<file path="src/rtl/des_round_engine.sv">
// rtl/des_round_engine.sv - iterative DES Feistel engine, optional IP/FP via DES_ROUND_ENGINE_IP_FP_EN
module des_round_engine #(
  parameter int ROUNDS_PER_CYCLE = 1
) (
  input  logic        clk,
  input  logic        rst_n,
  input  logic        in_valid,
  output logic        in_ready,
  input  logic [63:0] in_block,
  input  logic [63:0] in_key,
  input  logic        in_decrypt,
  output logic        out_valid,
  input  logic        out_ready,
  output logic [63:0] out_block,
  output logic        busy
);

  if (!(ROUNDS_PER_CYCLE == 1 || ROUNDS_PER_CYCLE == 2 || ROUNDS_PER_CYCLE == 4 ||
        ROUNDS_PER_CYCLE == 8 || ROUNDS_PER_CYCLE == 16)) begin : g_bad_rpc
    $error("des_round_engine: ROUNDS_PER_CYCLE must be 1, 2, 4, 8 or 16");
  end

  typedef enum logic [1:0] {IDLE, ROUND, DONE} state_t;

  // Bit-index tables use DES numbering: entry n means DES bit n, bit 1 = MSB.
  localparam int E_T [48] = '{
    32,  1,  2,  3,  4,  5,   4,  5,  6,  7,  8,  9,
     8,  9, 10, 11, 12, 13,  12, 13, 14, 15, 16, 17,
    16, 17, 18, 19, 20, 21,  20, 21, 22, 23, 24, 25,
    24, 25, 26, 27, 28, 29,  28, 29, 30, 31, 32,  1};

  localparam int P_T [32] = '{
    16,  7, 20, 21, 29, 12, 28, 17,   1, 15, 23, 26,  5, 18, 31, 10,
     2,  8, 24, 14, 32, 27,  3,  9,  19, 13, 30,  6, 22, 11,  4, 25};

  localparam int PC1_T [56] = '{
    57, 49, 41, 33, 25, 17,  9,   1, 58, 50, 42, 34, 26, 18,
    10,  2, 59, 51, 43, 35, 27,  19, 11,  3, 60, 52, 44, 36,
    63, 55, 47, 39, 31, 23, 15,   7, 62, 54, 46, 38, 30, 22,
    14,  6, 61, 53, 45, 37, 29,  21, 13,  5, 28, 20, 12,  4};

  localparam int PC2_T [48] = '{
    14, 17, 11, 24,  1,  5,   3, 28, 15,  6, 21, 10,
    23, 19, 12,  4, 26,  8,  16,  7, 27, 20, 13,  2,
    41, 52, 31, 37, 47, 55,  30, 40, 51, 45, 33, 48,
    44, 49, 39, 56, 34, 53,  46, 42, 50, 36, 29, 32};

  // Each S-box is 64 nibbles, row-major (row = outer bits, col = inner bits), first entry in the MSBs.
  localparam logic [255:0] SBOX [8] = '{
    256'hE4D12FB83A6C5907_0F74E2D1A6CB9538_41E8D62BFC973A50_FC8249175B3EA06D,
    256'hF18E6B34972DC05A_3D47F28EC01A69B5_0E7BA4D158C6932F_D8A13F42B67C05E9,
    256'hA09E63F51DC7B428_D709346A285ECBF1_D6498F30B12C5AE7_1AD069874FE3B52C,
    256'h7DE3069A1285BC4F_D8B56F03472C1AE9_A690CB7DF13E5284_3F06A1D8945BC72E,
    256'h2C417AB6853FD0E9_EB2C47D150FA3986_421BAD78F9C5630E_B8C71E2D6F09A453,
    256'hC1AF92680D34E75B_AF427C9561DE0B38_9EF528C3704A1DB6_432C95FABE17608D,
    256'h4B2EF08D3C975A61_D0B7491AE35C2F86_14BDC37EAF680592_6BD814A7950FE23C,
    256'hD2846FB1A93E50C7_1FD8A374C56B0E92_7B419CE206ADF358_21E74A8DFC90356B};

  function automatic logic [47:0] e_perm(input logic [31:0] x);
    logic [47:0] y;
    for (int i = 0; i < 48; i++) y[47-i] = x[32-E_T[i]];
    return y;
  endfunction

  function automatic logic [31:0] p_perm(input logic [31:0] x);
    logic [31:0] y;
    for (int i = 0; i < 32; i++) y[31-i] = x[32-P_T[i]];
    return y;
  endfunction

  function automatic logic [55:0] pc1_perm(input logic [63:0] x);
    logic [55:0] y;
    for (int i = 0; i < 56; i++) y[55-i] = x[64-PC1_T[i]];
    return y;
  endfunction

  function automatic logic [47:0] pc2_perm(input logic [55:0] x);
    logic [47:0] y;
    for (int i = 0; i < 48; i++) y[47-i] = x[56-PC2_T[i]];
    return y;
  endfunction

`ifdef DES_ROUND_ENGINE_IP_FP_EN
  localparam int IP_T [64] = '{
    58, 50, 42, 34, 26, 18, 10,  2,  60, 52, 44, 36, 28, 20, 12,  4,
    62, 54, 46, 38, 30, 22, 14,  6,  64, 56, 48, 40, 32, 24, 16,  8,
    57, 49, 41, 33, 25, 17,  9,  1,  59, 51, 43, 35, 27, 19, 11,  3,
    61, 53, 45, 37, 29, 21, 13,  5,  63, 55, 47, 39, 31, 23, 15,  7};

  localparam int FP_T [64] = '{
    40,  8, 48, 16, 56, 24, 64, 32,  39,  7, 47, 15, 55, 23, 63, 31,
    38,  6, 46, 14, 54, 22, 62, 30,  37,  5, 45, 13, 53, 21, 61, 29,
    36,  4, 44, 12, 52, 20, 60, 28,  35,  3, 43, 11, 51, 19, 59, 27,
    34,  2, 42, 10, 50, 18, 58, 26,  33,  1, 41,  9, 49, 17, 57, 25};

  function automatic logic [63:0] load_perm(input logic [63:0] x);
    logic [63:0] y;
    for (int i = 0; i < 64; i++) y[63-i] = x[64-IP_T[i]];
    return y;
  endfunction

  function automatic logic [63:0] out_perm(input logic [63:0] x);
    logic [63:0] y;
    for (int i = 0; i < 64; i++) y[63-i] = x[64-FP_T[i]];
    return y;
  endfunction
`else
  // Without IP/FP the block is passed straight through for external permutation logic.
  function automatic logic [63:0] load_perm(input logic [63:0] x);
    return x;
  endfunction

  function automatic logic [63:0] out_perm(input logic [63:0] x);
    return x;
  endfunction
`endif

  function automatic logic [31:0] f_fn(input logic [31:0] r, input logic [47:0] k);
    logic [47:0] x;
    logic [5:0]  six;
    logic [31:0] s;
    x = e_perm(r) ^ k;
    s = '0;
    for (int b = 0; b < 8; b++) begin
      six = x[47-6*b -: 6];
      s[31-4*b -: 4] = SBOX[b][255 - 4*int'({six[5], six[0], six[4:1]}) -: 4];
    end
    return p_perm(s);
  endfunction

  // Left-shift amount for 0-based round index idx (1 for rounds 1, 2, 9, 16).
  function automatic logic [1:0] shift_amt(input logic [4:0] idx);
    return (idx == 5'd0 || idx == 5'd1 || idx == 5'd8 || idx == 5'd15) ? 2'd1 : 2'd2;
  endfunction

  function automatic logic [27:0] rotl28(input logic [27:0] x, input logic [1:0] n);
    case (n)
      2'd1:    return {x[26:0], x[27]};
      2'd2:    return {x[25:0], x[27:26]};
      default: return x;
    endcase
  endfunction

  function automatic logic [27:0] rotr28(input logic [27:0] x, input logic [1:0] n);
    case (n)
      2'd1:    return {x[0], x[27:1]};
      2'd2:    return {x[1:0], x[27:2]};
      default: return x;
    endcase
  endfunction

  state_t      state_q, state_d;
  logic [31:0] l_q, l_d, r_q, r_d;
  logic [27:0] c_q, c_d, d_q, d_d;
  logic [4:0]  cnt_q, cnt_d;
  logic        dec_q, dec_d;
  logic [63:0] out_block_q, out_block_d;

  logic [31:0] l_rnd, r_rnd;
  logic [27:0] c_rnd, d_rnd;
  logic [4:0]  cnt_step;
  logic        last_step;

  assign cnt_step  = cnt_q + 5'(ROUNDS_PER_CYCLE);
  assign last_step = (cnt_step == 5'd16);
  assign out_block = out_block_q;

  // Unrolled rounds for this cycle; decrypt walks the key schedule backwards from C0/D0.
  always_comb begin
    logic [31:0] l_v, r_v, t_v;
    logic [27:0] c_v, d_v;
    logic [4:0]  rnd_v;
    logic [1:0]  sh_v;
    l_v = l_q;
    r_v = r_q;
    c_v = c_q;
    d_v = d_q;
    for (int j = 0; j < ROUNDS_PER_CYCLE; j++) begin
      rnd_v = cnt_q + 5'(j);
      if (dec_q) begin
        sh_v = (rnd_v == 5'd0) ? 2'd0 : shift_amt(5'd16 - rnd_v);
        c_v  = rotr28(c_v, sh_v);
        d_v  = rotr28(d_v, sh_v);
      end else begin
        sh_v = shift_amt(rnd_v);
        c_v  = rotl28(c_v, sh_v);
        d_v  = rotl28(d_v, sh_v);
      end
      t_v = r_v;
      r_v = l_v ^ f_fn(r_v, pc2_perm({c_v, d_v}));
      l_v = t_v;
    end
    l_rnd = l_v;
    r_rnd = r_v;
    c_rnd = c_v;
    d_rnd = d_v;
  end

  // FSM next state and the state-decoded handshake outputs.
  always_comb begin
    state_d   = state_q;
    in_ready  = 1'b0;
    out_valid = 1'b0;
    busy      = 1'b1;
    case (state_q)
      IDLE: begin
        in_ready = 1'b1;
        busy     = 1'b0;
        if (in_valid) state_d = ROUND;
      end
      ROUND: begin
        if (last_step) state_d = DONE;
      end
      DONE: begin
        out_valid = 1'b1;
        if (out_ready) state_d = IDLE;
      end
      default: state_d = IDLE;
    endcase
  end

  // Datapath next state: load on accept, advance during ROUND, capture result on the last step.
  always_comb begin
    l_d         = l_q;
    r_d         = r_q;
    c_d         = c_q;
    d_d         = d_q;
    cnt_d       = cnt_q;
    dec_d       = dec_q;
    out_block_d = out_block_q;
    case (state_q)
      IDLE: begin
        if (in_valid) begin
          {l_d, r_d} = load_perm(in_block);
          {c_d, d_d} = pc1_perm(in_key);
          dec_d      = in_decrypt;
          cnt_d      = 5'd0;
        end
      end
      ROUND: begin
        l_d   = l_rnd;
        r_d   = r_rnd;
        c_d   = c_rnd;
        d_d   = d_rnd;
        cnt_d = cnt_step;
        if (last_step) out_block_d = out_perm({r_rnd, l_rnd});
      end
      default: ;
    endcase
  end

  // FSM state register.
  always_ff @(posedge clk or negedge rst_n) begin
    if (!rst_n) state_q <= IDLE;
    else        state_q <= state_d;
  end

  // Datapath registers; all cleared by reset so an aborted block leaves nothing behind.
  always_ff @(posedge clk or negedge rst_n) begin
    if (!rst_n) begin
      l_q         <= '0;
      r_q         <= '0;
      c_q         <= '0;
      d_q         <= '0;
      cnt_q       <= '0;
      dec_q       <= 1'b0;
      out_block_q <= '0;
    end else begin
      l_q         <= l_d;
      r_q         <= r_d;
      c_q         <= c_d;
      d_q         <= d_d;
      cnt_q       <= cnt_d;
      dec_q       <= dec_d;
      out_block_q <= out_block_d;
    end
  end

endmodule

</file>
<file path="config.mk">
export PLATFORM = ihp-sg13g2
export DESIGN_NAME = des_round_engine
export DESIGN_NICKNAME = d
export VERILOG_FILES = /design/src/rtl/des_round_engine.sv
export SDC_FILE = /design/constraint.sdc
export NUM_CORES = 1
export LEC_CHECK = 0
export BUFFER_PORTS_ARGS = -buffer_cell sg13g2_buf_2
export CORE_MARGIN = 25
export CORE_UTILIZATION = 48
export CTS_CLUSTER_SIZE = 8
export DETAILED_ROUTE_END_ITERATION = 7
export PLACE_DENSITY = 0.69
export SYNTH_ARGS = -nofsm -noshare
export SYNTH_HDL_FRONTEND = slang
export SYNTH_SLANG_ARGS = --single-unit
</file>
<file path="constraint.sdc">
create_clock -name clk -period 3.3 [get_ports clk]
set_clock_uncertainty 0.15 [all_clocks]
set_input_delay 0.33 -clock clk [delete_from_list [all_inputs] [get_ports clk]]
set_output_delay 0.33 -clock clk [all_outputs]
set_load 0.02 [all_outputs]
</file>
**Yosys cells after proc, flatten, opt, wreduce, memory -nomap -nowiden**

Index checks and enable logic that the tools add are counted.

- Divide/modulo/power cells: 0
- Multiply operators: 0
- Bitwise logic cells: 2
- Add/subtract/negate cells: 10
- Reduce and logical (&&, ||, !) cells: 15
- Shifts and indexed selects: 8
- Mux-type cells: 26
- Magnitude comparators: 0
- Equal/unequal tests: 18

Operators by type and width:

| cell | count |
|---|---|
| $shiftx 259x9->4 const A | 8 |
| $pmux 28 s2 | 6 |
| $pmux 32 s2 | 2 |
| $mux 28 | 4 |
| $sub 8x8->9 const A | 8 |
| $mux 32 | 2 |
| $xor 48x48->48 | 1 |
| $xor 32x32->32 | 1 |
| $eq 5x4->1 const B | 4 |
| $mux 2 | 6 |
| $eq 5x1->1 const B | 2 |
| $logic_not 5->1 | 2 |
| $pmux 5 s2 | 1 |
| $ne 4x2->1 const B | 2 |
| $eq 2x1->1 const B | 3 |
| $eq 2x2->1 const B | 3 |
| $logic_or 1x1->1 | 6 |
| $ne 2x2->1 const B | 3 |
| $pmux 2 s3 | 1 |
| $reduce_and 2->1 | 3 |
| $add 5x1->5 const B | 1 |
| $eq 5x5->1 const B | 1 |
| $mux 5 | 1 |
| $sub 5x5->5 const A | 1 |
| other kinds (5) | 7 |

- Input port bits: 133
- Register bits: 192
- Bits in latches: 0
- Output and inout port bits: 67
- RAM bits: 0
- Logic and storage cells: 89
- ROM bits: 0
- Memories: 0

**Depth between registers and ports, before layout**

Gate-level depths: netlist of run 1.

- Word-level depth: 15
- Depth in mapped cells: 20
- Depth with buffers taken out: 11

**Worst setup path before layout of run 1**

OpenSTA, ideal clock, no wires.

- Kind: flip-flop to flip-flop
- Start point: register cnt_q[0]
- End point: register out_block_q[40] (netlist: out_block[40])
- Cell stages (with the launch flop): 16
- Data required time: 3029 ps
- Period minus slack after synthesis: 2405 ps
- Setup slack: 895 ps
- Library setup time: 121 ps
- Buffers on the path: 5
- Arrival: 2133 ps
- Cell sequence: dfrbpq_1 > buf_16 > or4_1 > nor2_2 > buf_8 > buf_8 > buf_4 > a221oi_1 > a221oi_1 > xnor2_1 > buf_4 > xnor2_1 > mux2_1 > a221oi_1 > mux2_1 > nand4_1

- Word-level cells in the longest chain between the ends: 14
- Elaborated cells between the ends (all ways): 32
- Classes of those cells: add/sub (3); eq/ne (11); shift (1); mux (6); bitwise (2); reduce/logical (9)

RTL lines:

| what | RTL line | source |
|---|---|---|
| from (decl) | 155 | `logic [4:0] cnt_q, cnt_d;` |
| from (signal assigned) | 273 | `cnt_q <= cnt_d;` |
| $sub 5x5->5 | 181 | `sh_v = (rnd_v == 5'd0) ? 2'd0 : shift_amt(5'd16 - rnd_v);` |
| $eq 5x1->1 or $logic_not 5->1 (tied branches) | 133 | `return (idx == 5'd0 \|\| idx == 5'd1 \|\| idx == 5'd8 \|\| idx == 5'd15) ? 2'd1 : 2'd2;` |
| $logic_or 1x1->1 (3 in a row) | 133 |  |
| $mux 2 | 133 |  |
| $mux 2 | 181 |  |
| $eq 2x2->1 or $eq 2x1->1 (tied branches) | 145 | `case (n)` |
| $pmux 28 s2 | 145 |  |
| $mux 28 | 180 | `if (dec_q) begin` |
| $xor 48x48->48 | 122 | `x = e_perm(r) ^ k;` |
| $sub 8x8->9 | 126 | `s[31-4*b -: 4] = SBOX[b][255 - 4*int'({six[5], six[0], six[4:1]}) -: 4];` |
| $shiftx 259x9->4 | 126 |  |
| $xor 32x32->32 | 190 | `r_v = l_v ^ f_fn(r_v, pc2_perm({c_v, d_v}));` |
| to (signal assigned) | 275 | `out_block_q <= out_block_d;` |
| to (decl) | 157 | `logic [63:0] out_block_q, out_block_d;` |

Parallel ways exist; a longest one is shown, timed or not.
A chain may end at the register's enable or synchronous reset.

**Worst setup path in the final report of run 1**

- Start point: register cnt_q[3]
- End point: register r_q[30] (netlist: l_rnd[30])

- Word-level cells in the longest chain between the ends: 15
- Elaborated cells between the ends (all ways): 30
- Classes of those cells: add/sub (2); eq/ne (10); shift (1); mux (7); bitwise (2); reduce/logical (8)

RTL lines:

| what | RTL line | source |
|---|---|---|
| $sub 5x5->5 | 181 |  |
| $eq 5x1->1 or $logic_not 5->1 (tied branches) | 133 |  |
| $logic_or 1x1->1 (3 in a row) | 133 |  |
| $mux 2 | 133 |  |
| $mux 2 | 181 |  |
| $eq 2x2->1 or $eq 2x1->1 (tied branches) | 145 |  |
| $pmux 28 s2 | 145 |  |
| $mux 28 * | 180 |  |
| $xor 48x48->48 * | 122 |  |
| $sub 8x8->9 * | 126 |  |
| $shiftx 259x9->4 * | 126 |  |
| $xor 32x32->32 * | 190 |  |
| $pmux 32 s2 * | 231 | `case (state_q)` |
| to (signal assigned) | 270 | `r_q <= r_d;` |
| to (decl) | 153 | `logic [31:0] l_q, l_d, r_q, r_d;` |

Every way passes the cells marked *; elsewhere a longest branch is shown, timed or not.

==> summary.txt, run 1 <==
Status
  – Outcome: complete, but fails checks
  – Violated checks: max-fanout violations

Routing
  – Residual DRC: 0
  – Via density per instance: roughly 7.4
  – Antenna Nets Post-Route: 0
  – Vias post-DR: approximately 24k
  – DRT iter0 DRCs: ~2.4k
  – DR WL/cell: between 30 and 40 um
  – Drt pass-1 iters: 5
  – Drt total wl: 106000 um

Worst setup path
  – Worst EP required: ~3.4 ns
  – Cell family with most CP delay: simple AND/OR/NAND/NOR gates
  – R2r setup slk: approximately 0.17 ns
  – Crit-path most repeated cell: buf_1
  – Reg2reg start: cnt_q[3]
  – Crit path kind: flop to flop
  – Max incr delay on CP: around 0.25 ns
  – Worst path cell trace: buf_1 -> or4_1 -> nor2_2 -> buf_1 -> buf_1 -> a221oi_1 -> a221oi_1 -> buf_1 -> xor2_1 -> buf_1 -> nor2_1 -> o21ai_1 -> and4_1 -> nand4_1 -> and4_1 -> nor4_2
  – Endpoint class of the critical path: flop
  – CP endpoint: l_rnd[30]
  – Startpoint types: flop
  – CP max FO: 7
  – Worst EP arrival: around 3.2 ns
  – Reg2Reg Depth: 16
  – Crit path buf inv count: 5
  – Crit Reg-Reg Endpoint: l_rnd[30]
  – Worst path slowest cell: nand4_1
  – Worst setup path start: cnt_q[3]
  – Crit path depth: 16

STA
  – Hold Fails Final Rpt: 0
  – Max frequency: about 320 MHz
  – Max Slew Vio Count: 0
  – Count of final setup violators: 0
  – Max-fanout violation count: 1
  – Worst-margin pin slew: around 0.62 ns
  – Relative slew slack: ~75%
  – Final worst-path cycle share: between 90 and 100%
  – Crit path time final: about 3.1 ns

Yosys
  – Synth Register Bits: between 150 and 200
  – Post-synth top area cell: dfrbpq_1
  – Register area share after synthesis: between 20% and 30%
  – Post-synth cell types: 38
  – Synthesis Warnings: 1
  – Ys flop type: dfrbpq_1
  – Syn_area_per_cell: 12.7 um^2
  – Syn nets: roughly 2.9k
  – Post-Syn Instances: 2748
  – Top cell type's share of synthesized area: a little over a quarter
  – Commonest cells post-synth: 275 x o21ai_1, 239 x buf_1, 229 x nand2_1, 209 x nor2_1, 193 x a21oi_1
  – Dominant cells by area after synthesis: dfrbpq_1 27%, o21ai_1 7.1%, a221oi_1 6.9%
  – Most common cell in the netlist: o21ai_1
  – Synth Cell Area: approximately 35000 um^2

GRT
  – Initial antenna violation count: 0
  – GRT Total Usage: 12.9%
  – First-pass GRT wire length: ~160000 um
  – Vias in the first global route: about 22k
  – Pin count of the biggest net entering global routing: 17
  – Grt total ovfl: 0

Die
  – Tapcell count: 0
  – Die area: around 100000 um^2
  – Site Rows: about 70
  – Die height: about 320 um
  – Die Wd: 320 um
  – Boundary Pins: 200
  – Core Region: 72300 um^2
  – Initial Utilization: between 40% and 50%

Cells and area
  – Antenna cells: 0
  – FF/Latch Area: approximately 9400 um^2
  – Share of cells above drive strength 1: a little under an eighth
  – Area Overhead vs Synth: 13.5%
  – Area of the multi-input gates: 20700 um^2
  – Final nets: about 3.3k
  – Fin util: 55.0%
  – Fillers: 4123

Placement
  – Dpl hpwl: roughly 84000 um
  – PortBufs: 191
  – GPL Wtd Cong: 0.609

Clock network
  – Clk slew on worst S/H paths: around 0.030 ns
  – Clk Latency, worst-skew pair: roughly 0.4 ns
  – TritonCTS clock tree: done
  – Clk root buf: buf_8
  – CTS H-Tree Depth: 5
  – CTS max path bufs: 3
  – CTS Sinks: ~190
  – Total CTS buffers: between 40 and 50

Min path
  – Hold crit path type: primary input to flop

Job
  – Max Cap Viol: 0
[worst register-to-register path, delay by kind of cell (launching register included)]
kind,cells,stage delay [ns]
compound gates,3,0.35
xor+xnor,1,0.23
buf+inv,5,0.87
flops,1,0.21
simple gates,7,1.20
[layout make-up]
class / count / area share, %
clock buffer: 49 / 3.79
timing repair buffer: 857 / 19.2
inverter: 81 / 1.11
sequential: 192 / 23.7
multi-input combinational: 2025 / 52.2
[stage by stage]
stage                     setup slack [ns]  hold WS, ns  setup TNS [ns]  cell area, um^2  std cells
final                                0.165       0.0391               0            39700       3204
after global routing               -0.0265      0.00382         -0.0798            39700       3204
after CTS                         0.000796     0.000268               0            38700       3099
after detailed placement            0.0271        0.126               0            36000       2977
after global placement               0.132        0.123               0            36000       2977
after floorplan                      0.895        0.122               0            35000       2748
[flip-flops by register name (all words and copies together) (netlist names)]
signal / count
c_q: 28
cnt_q: 5
d_q: 28
dec_q: 1
l_q: 32
l_rnd: 32
out_block: 64
state_q: 2
[cell usage in the layout, fill, tap and decap left out]
cell type | Yosys | routed
buf_1 | 239 | 481
buf_2 | 138 | 276
o21ai_1 | 275 | 275
nand2_1 | 229 | 228
nor2_1 | 209 | 209
a21oi_1 | 193 | 193
dfrbpq_1 | 192 | 192
a221oi_1 | 167 | 167
nand3_1 | 159 | 159
a22oi_1 | 102 | 102
dlygate4sd3_1 | 0 | 92
xnor2_1 | 82 | 82
nor3_1 | 83 | 82
inv_1 | 81 | 81
nor4_1 | 70 | 68
nand2b_1 | 68 | 68
and2_1 | 58 | 58
nand3b_1 | 52 | 52
nand4_1 | 49 | 49
mux2_1 | 44 | 44
a21o_1 | 43 | 43
buf_8 | 28 | 36
xor2_1 | 30 | 30
or4_1 | 20 | 20
buf_16 | 5 | 16
or3_1 | 15 | 15
and4_1 | 16 | 15
nor2b_1 | 14 | 14
and3_1 | 11 | 11
or2_1 | 8 | 8
nor4_2 | 6 | 8
a21oi_2 | 7 | 7
nor3_2 | 5 | 6
nor2_2 | 5 | 5
buf_4 | 40 | 5
nand2_2 | 2 | 3
and4_2 | 0 | 1
and3_2 | 1 | 1
a21o_2 | 1 | 1
nor2b_2 | 1 | 1
[metal layers]
metal   global-route usage [%]  routed length (um)  up-vias
Metal1                       -                   -    10800
Metal2                    31.6               48100    11100
Metal3                    19.3               44600     1713
Metal4                    2.15               12800       63
Metal5                  0.0634                 386        -
[worst min path at each step]
| stage | from | endpoint | slack (ns) | cells past startpoint |
|---|---|---|---|---|
| global route | in_key[35] | d_q[7] | 0.004 | 3 |
| detailed placement | out_block[8] | out_block[8] | 0.13 | 2 |
| floorplan | l_q[31] | l_q[31] | 0.12 | 2 |
| global placement | out_block[10] | out_block[10] | 0.12 | 2 |
| finish | in_block[37] | l_q[5] | 0.04 | 3 |
| CTS | in_block[37] | l_q[5] | 0.0003 | 3 |
[cells by family after synthesis]
group	share of synthesized area (%)
muxes	2.28
xor gates and xnor gates	4.64
AOI/OAI and AO/OA	24.1
DFF	26.9
and+or+nand+nor	28.1
buffers and inverters	14.0
[what timing repair did]
action / CTS / global route
resized for setup: 0 / 8
endpoints found under the hold margin: 73 / 19
hold buffers: 73 / 19
endpoints found under the setup margin: 0 / 53
setup buffers: 0 / 86
Power of run 1 is left out: the tool's default activity adds up to more than one toggle a clock period on the data nets, which glitch-free logic cannot reach.
==> run 2: changes to the inputs <==
--- a/config.mk
+++ b/config.mk
@@ -6,11 +6,14 @@
 export NUM_CORES = 1
 export LEC_CHECK = 0
 export BUFFER_PORTS_ARGS = -buffer_cell sg13g2_buf_2
+export CORE_ASPECT_RATIO = 2
 export CORE_MARGIN = 25
 export CORE_UTILIZATION = 48
 export CTS_CLUSTER_SIZE = 8
 export DETAILED_ROUTE_END_ITERATION = 7
+export HOLD_SLACK_MARGIN = 0.1
 export PLACE_DENSITY = 0.69
+export RECOVER_POWER = 25
 export SYNTH_ARGS = -nofsm -noshare
 export SYNTH_HDL_FRONTEND = slang
 export SYNTH_SLANG_ARGS = --single-unit
==> summary.txt, run 2 (synthesis gave the netlist of run 1 again) <==
Cells and area
  – Share of cells above drive strength 1: 10.6% (-0.80 points)
  – Final nets: 3297 (-1.3%)
  – FF/Latch Area: 9410 um^2 (unchanged)
  – Max FFs per register: 64 (unchanged)
  – Fillers: 4144 (+0.51%)
  – Most frequent cells in the layout: 461 x buf_1, 275 x o21ai_1, 242 x buf_2
  – Area of the multi-input gates: 20700 um^2 (-0.17%)
  – Antenna cells: 0 (unchanged)
  – Area Overhead vs Synth: 14.9%
  – Commonest non-fill, non-tap cell in the layout: buf_1

Min path
  – Hold crit path type: flop to flop
  – Cell depth of the worst hold path: 2 (-1)
  – Hold worst-path end: out_block[20]
  – Hold_sp: out_block[20]

Worst setup path
  – Crit path kind: flop to flop
  – Worst EP required: 3.31 ns (-0.10 ns)
  – Startpoint types: flop
  – Worst EP arrival: 3.27 ns (+0.03 ns)
  – Endpoint class of the critical path: flop
  – CP max FO: 8 (+1)
  – Crit Reg-Reg Endpoint: l_rnd[0]
  – Reg2reg start: cnt_q[3]
  – R2r setup slk: 0.05 ns (-0.12 ns)
  – Reg2Reg Depth: 15 (-1)

Die
  – Boundary Pins: 200 (unchanged)
  – Die area: 104000 um^2 (+1.6%)
  – Site Rows: 100 (+41%)
  – Die Wd: 241 um (-25%)
  – Initial Utilization: 48.7% (+0.28 points)
  – Core Region: 71900 um^2 (-0.58%)
  – Tapcell count: 0 (unchanged)
  – Die height: 432 um (+35%)

GRT
  – Grt total ovfl: 0 (unchanged)
  – Initial antenna violation count: 0 (unchanged)
  – Pin count of the biggest net entering global routing: 17 (unchanged)
  – GRT Total Usage: 13.7% (+0.79 points)
  – Vias in the first global route: 21.7k (+0.32%)
  – First-pass GRT wire length: 162000 um (+4.4%)

Clock network
  – CTS H-Tree Depth: 5 (unchanged)
  – CTS Sinks: 192 (unchanged)
  – Resize count post-CTS: 0 (unchanged)
  – Clk root buf: buf_16
  – TritonCTS clock tree: done
  – Total CTS buffers: 49 (unchanged)
  – Clk Latency, worst-skew pair: 0.32 ns (-0.08 ns)
  – Clk slew on worst S/H paths: 0.03 ns (about the same)
  – CTS max path bufs: 3 (unchanged)

STA
  – Worst-margin pin slew: 0.715 ns (+0.0954 ns)
  – Final worst-path cycle share: 98.5% (+3.5 points)
  – Hold Fails Final Rpt: 0 (unchanged)
  – Max frequency: 308 MHz (-3.6%)
  – Max Slew Vio Count: 0 (unchanged)
  – Relative slew slack: 71.5% (-3.8 points)
  – Max-fanout violation count: 1 (unchanged)
  – Count of final setup violators: 0 (unchanged)
  – Crit path time final: 3.25 ns (+0.116 ns)
  – Final worst slack: 0.0488 ns (-0.116 ns)

Routing
  – Residual DRC: 0 (unchanged)
  – Drt total wl: 111000 um (+5.0%)
  – DR WL/cell: 35.1 um (+6.4%)
  – Via density per instance: 7.51 (+1.6%)
  – Vias post-DR: 23.8k (+0.32%)
  – DRT iter0 DRCs: 2820 (+16%)
  – Antenna Nets Post-Route: 0 (unchanged)
  – Drt pass-1 iters: 5 (unchanged)

Placement
  – PortBufs: 191 (unchanged)
  – Post-Place Setup Slack: 0.0278 ns (+0.000686 ns)
  – Dpl hpwl: 89100 um (+6.6%)
  – GPL Wtd Cong: 0.642 (+5.5%)

Status
  – Outcome: complete, but fails checks
  – Violated checks: max-fanout violations

Job
  – Max Cap Viol: 0 (unchanged)
-- run 2: changes by cell type in the layout (fill, tap and decap cells not counted), moves of 3 or more --
| cell | delta |
|---|---|
| dlygate4sd3_1 | +3 |
| buf_16 | +33 |
| buf_1 | -20 |
| buf_8 | -24 |
| buf_2 | -34 |
-- run 2: cell type report --
cell class | count | area share, %
Timing Repair Buffer | 815 | 18.5
Sequential cell | 192 | 23.4
Multi-Input combinational cell | 2025 | 51.5
Clock buffer | 49 | 5.53
Inverter | 81 | 1.10
-- run 2: critical path: stages (launching register included) --
cell and delay [ns]:
dfrbpq_1 0.25, and4_1 0.28, a21o_2 0.19, nand2_2 0.16, buf_1 0.20, a221oi_1 0.19, buf_2 0.13, buf_1 0.15
xnor2_1 0.26, buf_1 0.19, nor2_1 0.09, o21ai_1 0.14, a21oi_1 0.11, nor4_2 0.28, mux2_1 0.23, nor4_1 0.13
-- run 2: metrics by stage --
stage / setup TNS (ns) / instances / hold WS (ns) / area [um^2] / util [%]
6_report: 0 / 3162 / 0.130 / 40200 / 56.0
2_1_floorplan: 0 / 2748 / 0.122 / 35000 / -
3_3_place_gp: 0 / 2987 / 0.121 / 36200 / 50.4
4_1_cts: 0 / 3126 / 0.100 / 39900 / 55.5
5_1_grt: -0.000183 / 3162 / 0.102 / 40200 / 56.0
3_5_place_dp: 0 / 2987 / 0.125 / 36200 / 50.4
-- run 2: how the worst max path moves through the flow --
stage          startpoint       endpoint  slack (ns)
6_report         cnt_q[3]       l_rnd[0]        0.05
5_1_grt          cnt_q[3]  out_block[57]     -0.0002
4_1_cts          cnt_q[1]       l_rnd[9]       0.008
3_5_place_dp     cnt_q[1]       l_rnd[9]        0.03
3_3_place_gp     cnt_q[3]      l_rnd[25]        0.12
2_1_floorplan    cnt_q[0]  out_block[40]        0.90
-- run 2: repair_timing --
| action | CTS | global route |
|---|---|---|
| hold endpoints to repair | 90 | 5 |
| setup buffers | 0 | 31 |
| hold buffers | 90 | 5 |
| endpoints found under the setup margin | 0 | 21 |
-- run 2: metal layers --
metal   part of all wire (%)  GRT usage, %  vias to the layer above  wire (um)
Metal5                  0.12             0                        -        128
Metal4                    15          3.80                       42      16900
Metal3                    40          18.7                     1924      44100
Metal2                    45          34.4                    11100      50000
Metal1                     -             -                    10700          -
Power of run 2 is left out for the same reason.
==> run 3: changes to the inputs <==
--- a/config.mk
+++ b/config.mk
@@ -9,6 +9,7 @@
 export CORE_ASPECT_RATIO = 2
 export CORE_MARGIN = 25
 export CORE_UTILIZATION = 48
+export CTS_BUF_LIST = sg13g2_buf_8
 export CTS_CLUSTER_SIZE = 8
 export DETAILED_ROUTE_END_ITERATION = 7
 export HOLD_SLACK_MARGIN = 0.1
==> summary.txt, run 3 (synthesis gave the netlist of run 1 again) <==
Routing
  – DR WL/cell: 34.7 um (-1.4%)
  – Drt total wl: 110000 um (-0.66%)
  – Vias post-DR: 23.8k (+0.19%)
  – Residual DRC: 0 (unchanged)
  – Antenna Nets Post-Route: 0 (unchanged)
  – DRT iter0 DRCs: 2815 (-0.18%)
  – Via density per instance: 7.47 (-0.53%)
  – Drt pass-1 iters: 5 (unchanged)

Die
  – Die area: 104000 um^2 (unchanged)
  – Site Rows: 100 (unchanged)
  – Initial Utilization: 48.7% (unchanged)
  – Core Region: 71900 um^2 (unchanged)
  – Die height: 432 um (unchanged)
  – Die Wd: 241 um (unchanged)
  – Tapcell count: 0 (unchanged)
  – Boundary Pins: 200 (unchanged)

Cells and area
  – Max FFs per register: 64 (unchanged)
  – Fillers: 4222 (+1.9%)
  – Area Overhead vs Synth: 12.8%
  – Share of cells above drive strength 1: 10.6% (+0.017 points)
  – Antenna cells: 0 (unchanged)
  – Fin util: 55.0% (-1.0 points)
  – Final nets: 3320 (+0.70%)
  – Final instance area: 39500 um^2 (-1.8%)
  – Most frequent cells in the layout: 468 x buf_1, 275 x o21ai_1, 242 x buf_2
  – Commonest non-fill, non-tap cell in the layout: buf_1

Worst setup path
  – Crit path buf inv count: 4 (unchanged)
  – R2r setup slk: 0.09 ns (+0.04 ns)
  – Worst EP required: 3.34 ns (+0.03 ns)
  – CP max FO: 8 (unchanged)
  – Endpoint class of the critical path: flop
  – Cell family with most CP delay: simple AND/OR/NAND/NOR gates
  – Worst path cell trace: and4_1 -> a21o_2 -> nand2_2 -> buf_1 -> a221oi_1 -> buf_2 -> buf_1 -> xnor2_1 -> buf_1 -> nor2_1 -> o21ai_1 -> a21oi_1 -> nor4_2 -> mux2_1 -> nor4_1
  – Startpoint types: flop
  – Worst EP arrival: 3.25 ns (-0.02 ns)
  – Crit path kind: flop to flop
  – Max incr delay on CP: 0.28 ns (about the same)
  – Crit-path most repeated cell: buf_1
  – Worst path slowest cell: and4_1

GRT
  – Initial antenna violation count: 0 (unchanged)
  – Grt total ovfl: 0 (unchanged)
  – Vias in the first global route: 21.6k (-0.30%)
  – GRT Total Usage: 13.6% (-0.13 points)
  – Pin count of the biggest net entering global routing: 17 (unchanged)
  – First-pass GRT wire length: 161000 um (-0.69%)

Clock network
  – CTS H-Tree Depth: 5 (unchanged)
  – TritonCTS clock tree: done
  – CTS max path bufs: 3 (unchanged)
  – Clk root buf: buf_8
  – CTS Sinks: 192 (unchanged)
  – Total CTS buffers: 49 (unchanged)
  – Clk Latency, worst-skew pair: 0.33 ns (about the same)
  – Clk slew on worst S/H paths: 0.03 ns (about the same)

STA
  – WHS: 0.132 ns (+0.00244 ns)
  – Max frequency: 311 MHz (+1.2%)
  – Relative slew slack: 72.6% (+1.2 points)
  – Worst-margin pin slew: 0.686 ns (-0.0290 ns)
  – Count of final setup violators: 0 (unchanged)
  – Crit path time final: 3.21 ns (-0.0384 ns)
  – Hold Fails Final Rpt: 0 (unchanged)
  – Max-fanout violation count: 1 (unchanged)
  – Final worst-path cycle share: 97.4% (-1.2 points)
  – Max Slew Vio Count: 0 (unchanged)

Status
  – Outcome: complete, but fails checks
  – Violated checks: max-fanout violations

Placement
  – Dpl hpwl: 89100 um (unchanged)
  – Post-DP Area: 36200 um^2 (unchanged)
  – GPL Wtd Cong: 0.642 (unchanged)
  – PortBufs: 191 (unchanged)

Min path
  – Hold crit path type: flop to flop

Job
  – Max Cap Viol: 0 (unchanged)
-- run 3: changes by cell type in the layout (fill, tap and decap cells not counted), sizes merged --
cell | previous run | this run
buf | 769 | 778
dlygate4sd3 | 95 | 109
-- run 3: tightest hold or removal path: cells and delay by family, from the launching register on --
kind / cells / cell delay [ns]
compound gates: 1 / 0.04
flops: 1 / 0.18
simple gates: 1 / 0.04
-- run 3: worst paths after layout --
check	end	cells past startpoint	startpoint
worst max-delay path	l_rnd[0]	15	cnt_q[3]
worst min-delay path	out_block[13]	2	out_block[13]
worst max register to register	l_rnd[0]	15	cnt_q[3]
worst min register to register	out_block[13]	2	out_block[13]
max in group asynchronous	l_rnd[17]	4	rst_n
min in group asynchronous	out_block[61]	2	rst_n
-- run 3: final cells by class --
| type | count | area [um^2] | share of cell area, % |
|---|---|---|---|
| Clock buffer | 49 | 1160 | 2.93 |
| Inverter | 81 | 441 | 1.12 |
| Multi-Input combinational cell | 2025 | 20700 | 52.5 |
| Sequential cell | 192 | 9410 | 23.8 |
| Timing Repair Buffer | 838 | 7770 | 19.7 |
-- run 3: metal layers --
metal	routed length (um)	up-vias	GRT usage (%)
Metal1	-	10800	-
Metal2	49200	11100	34.4
Metal3	44200	1934	18.6
Metal4	16900	20	3.43
Metal5	83	-	0
-- run 3: repair_timing --
item	CTS	global route
hold endpoints to repair	106	3
setup buffers	0	40
setup endpoints to repair	0	29
resized for setup	0	1
hold buffers	106	3
-- run 3: metrics by stage --
step                      setup WS [ns]  TNS (ns)  cells
after global placement            0.122         0   2987
after detailed placement         0.0278         0   2987
after global routing            -0.0125   -0.0260   3185
final                            0.0872         0   3185
after CTS                       0.00411         0   3142
after floorplan                   0.895         0   2748
Power of run 3 is left out for the same reason.
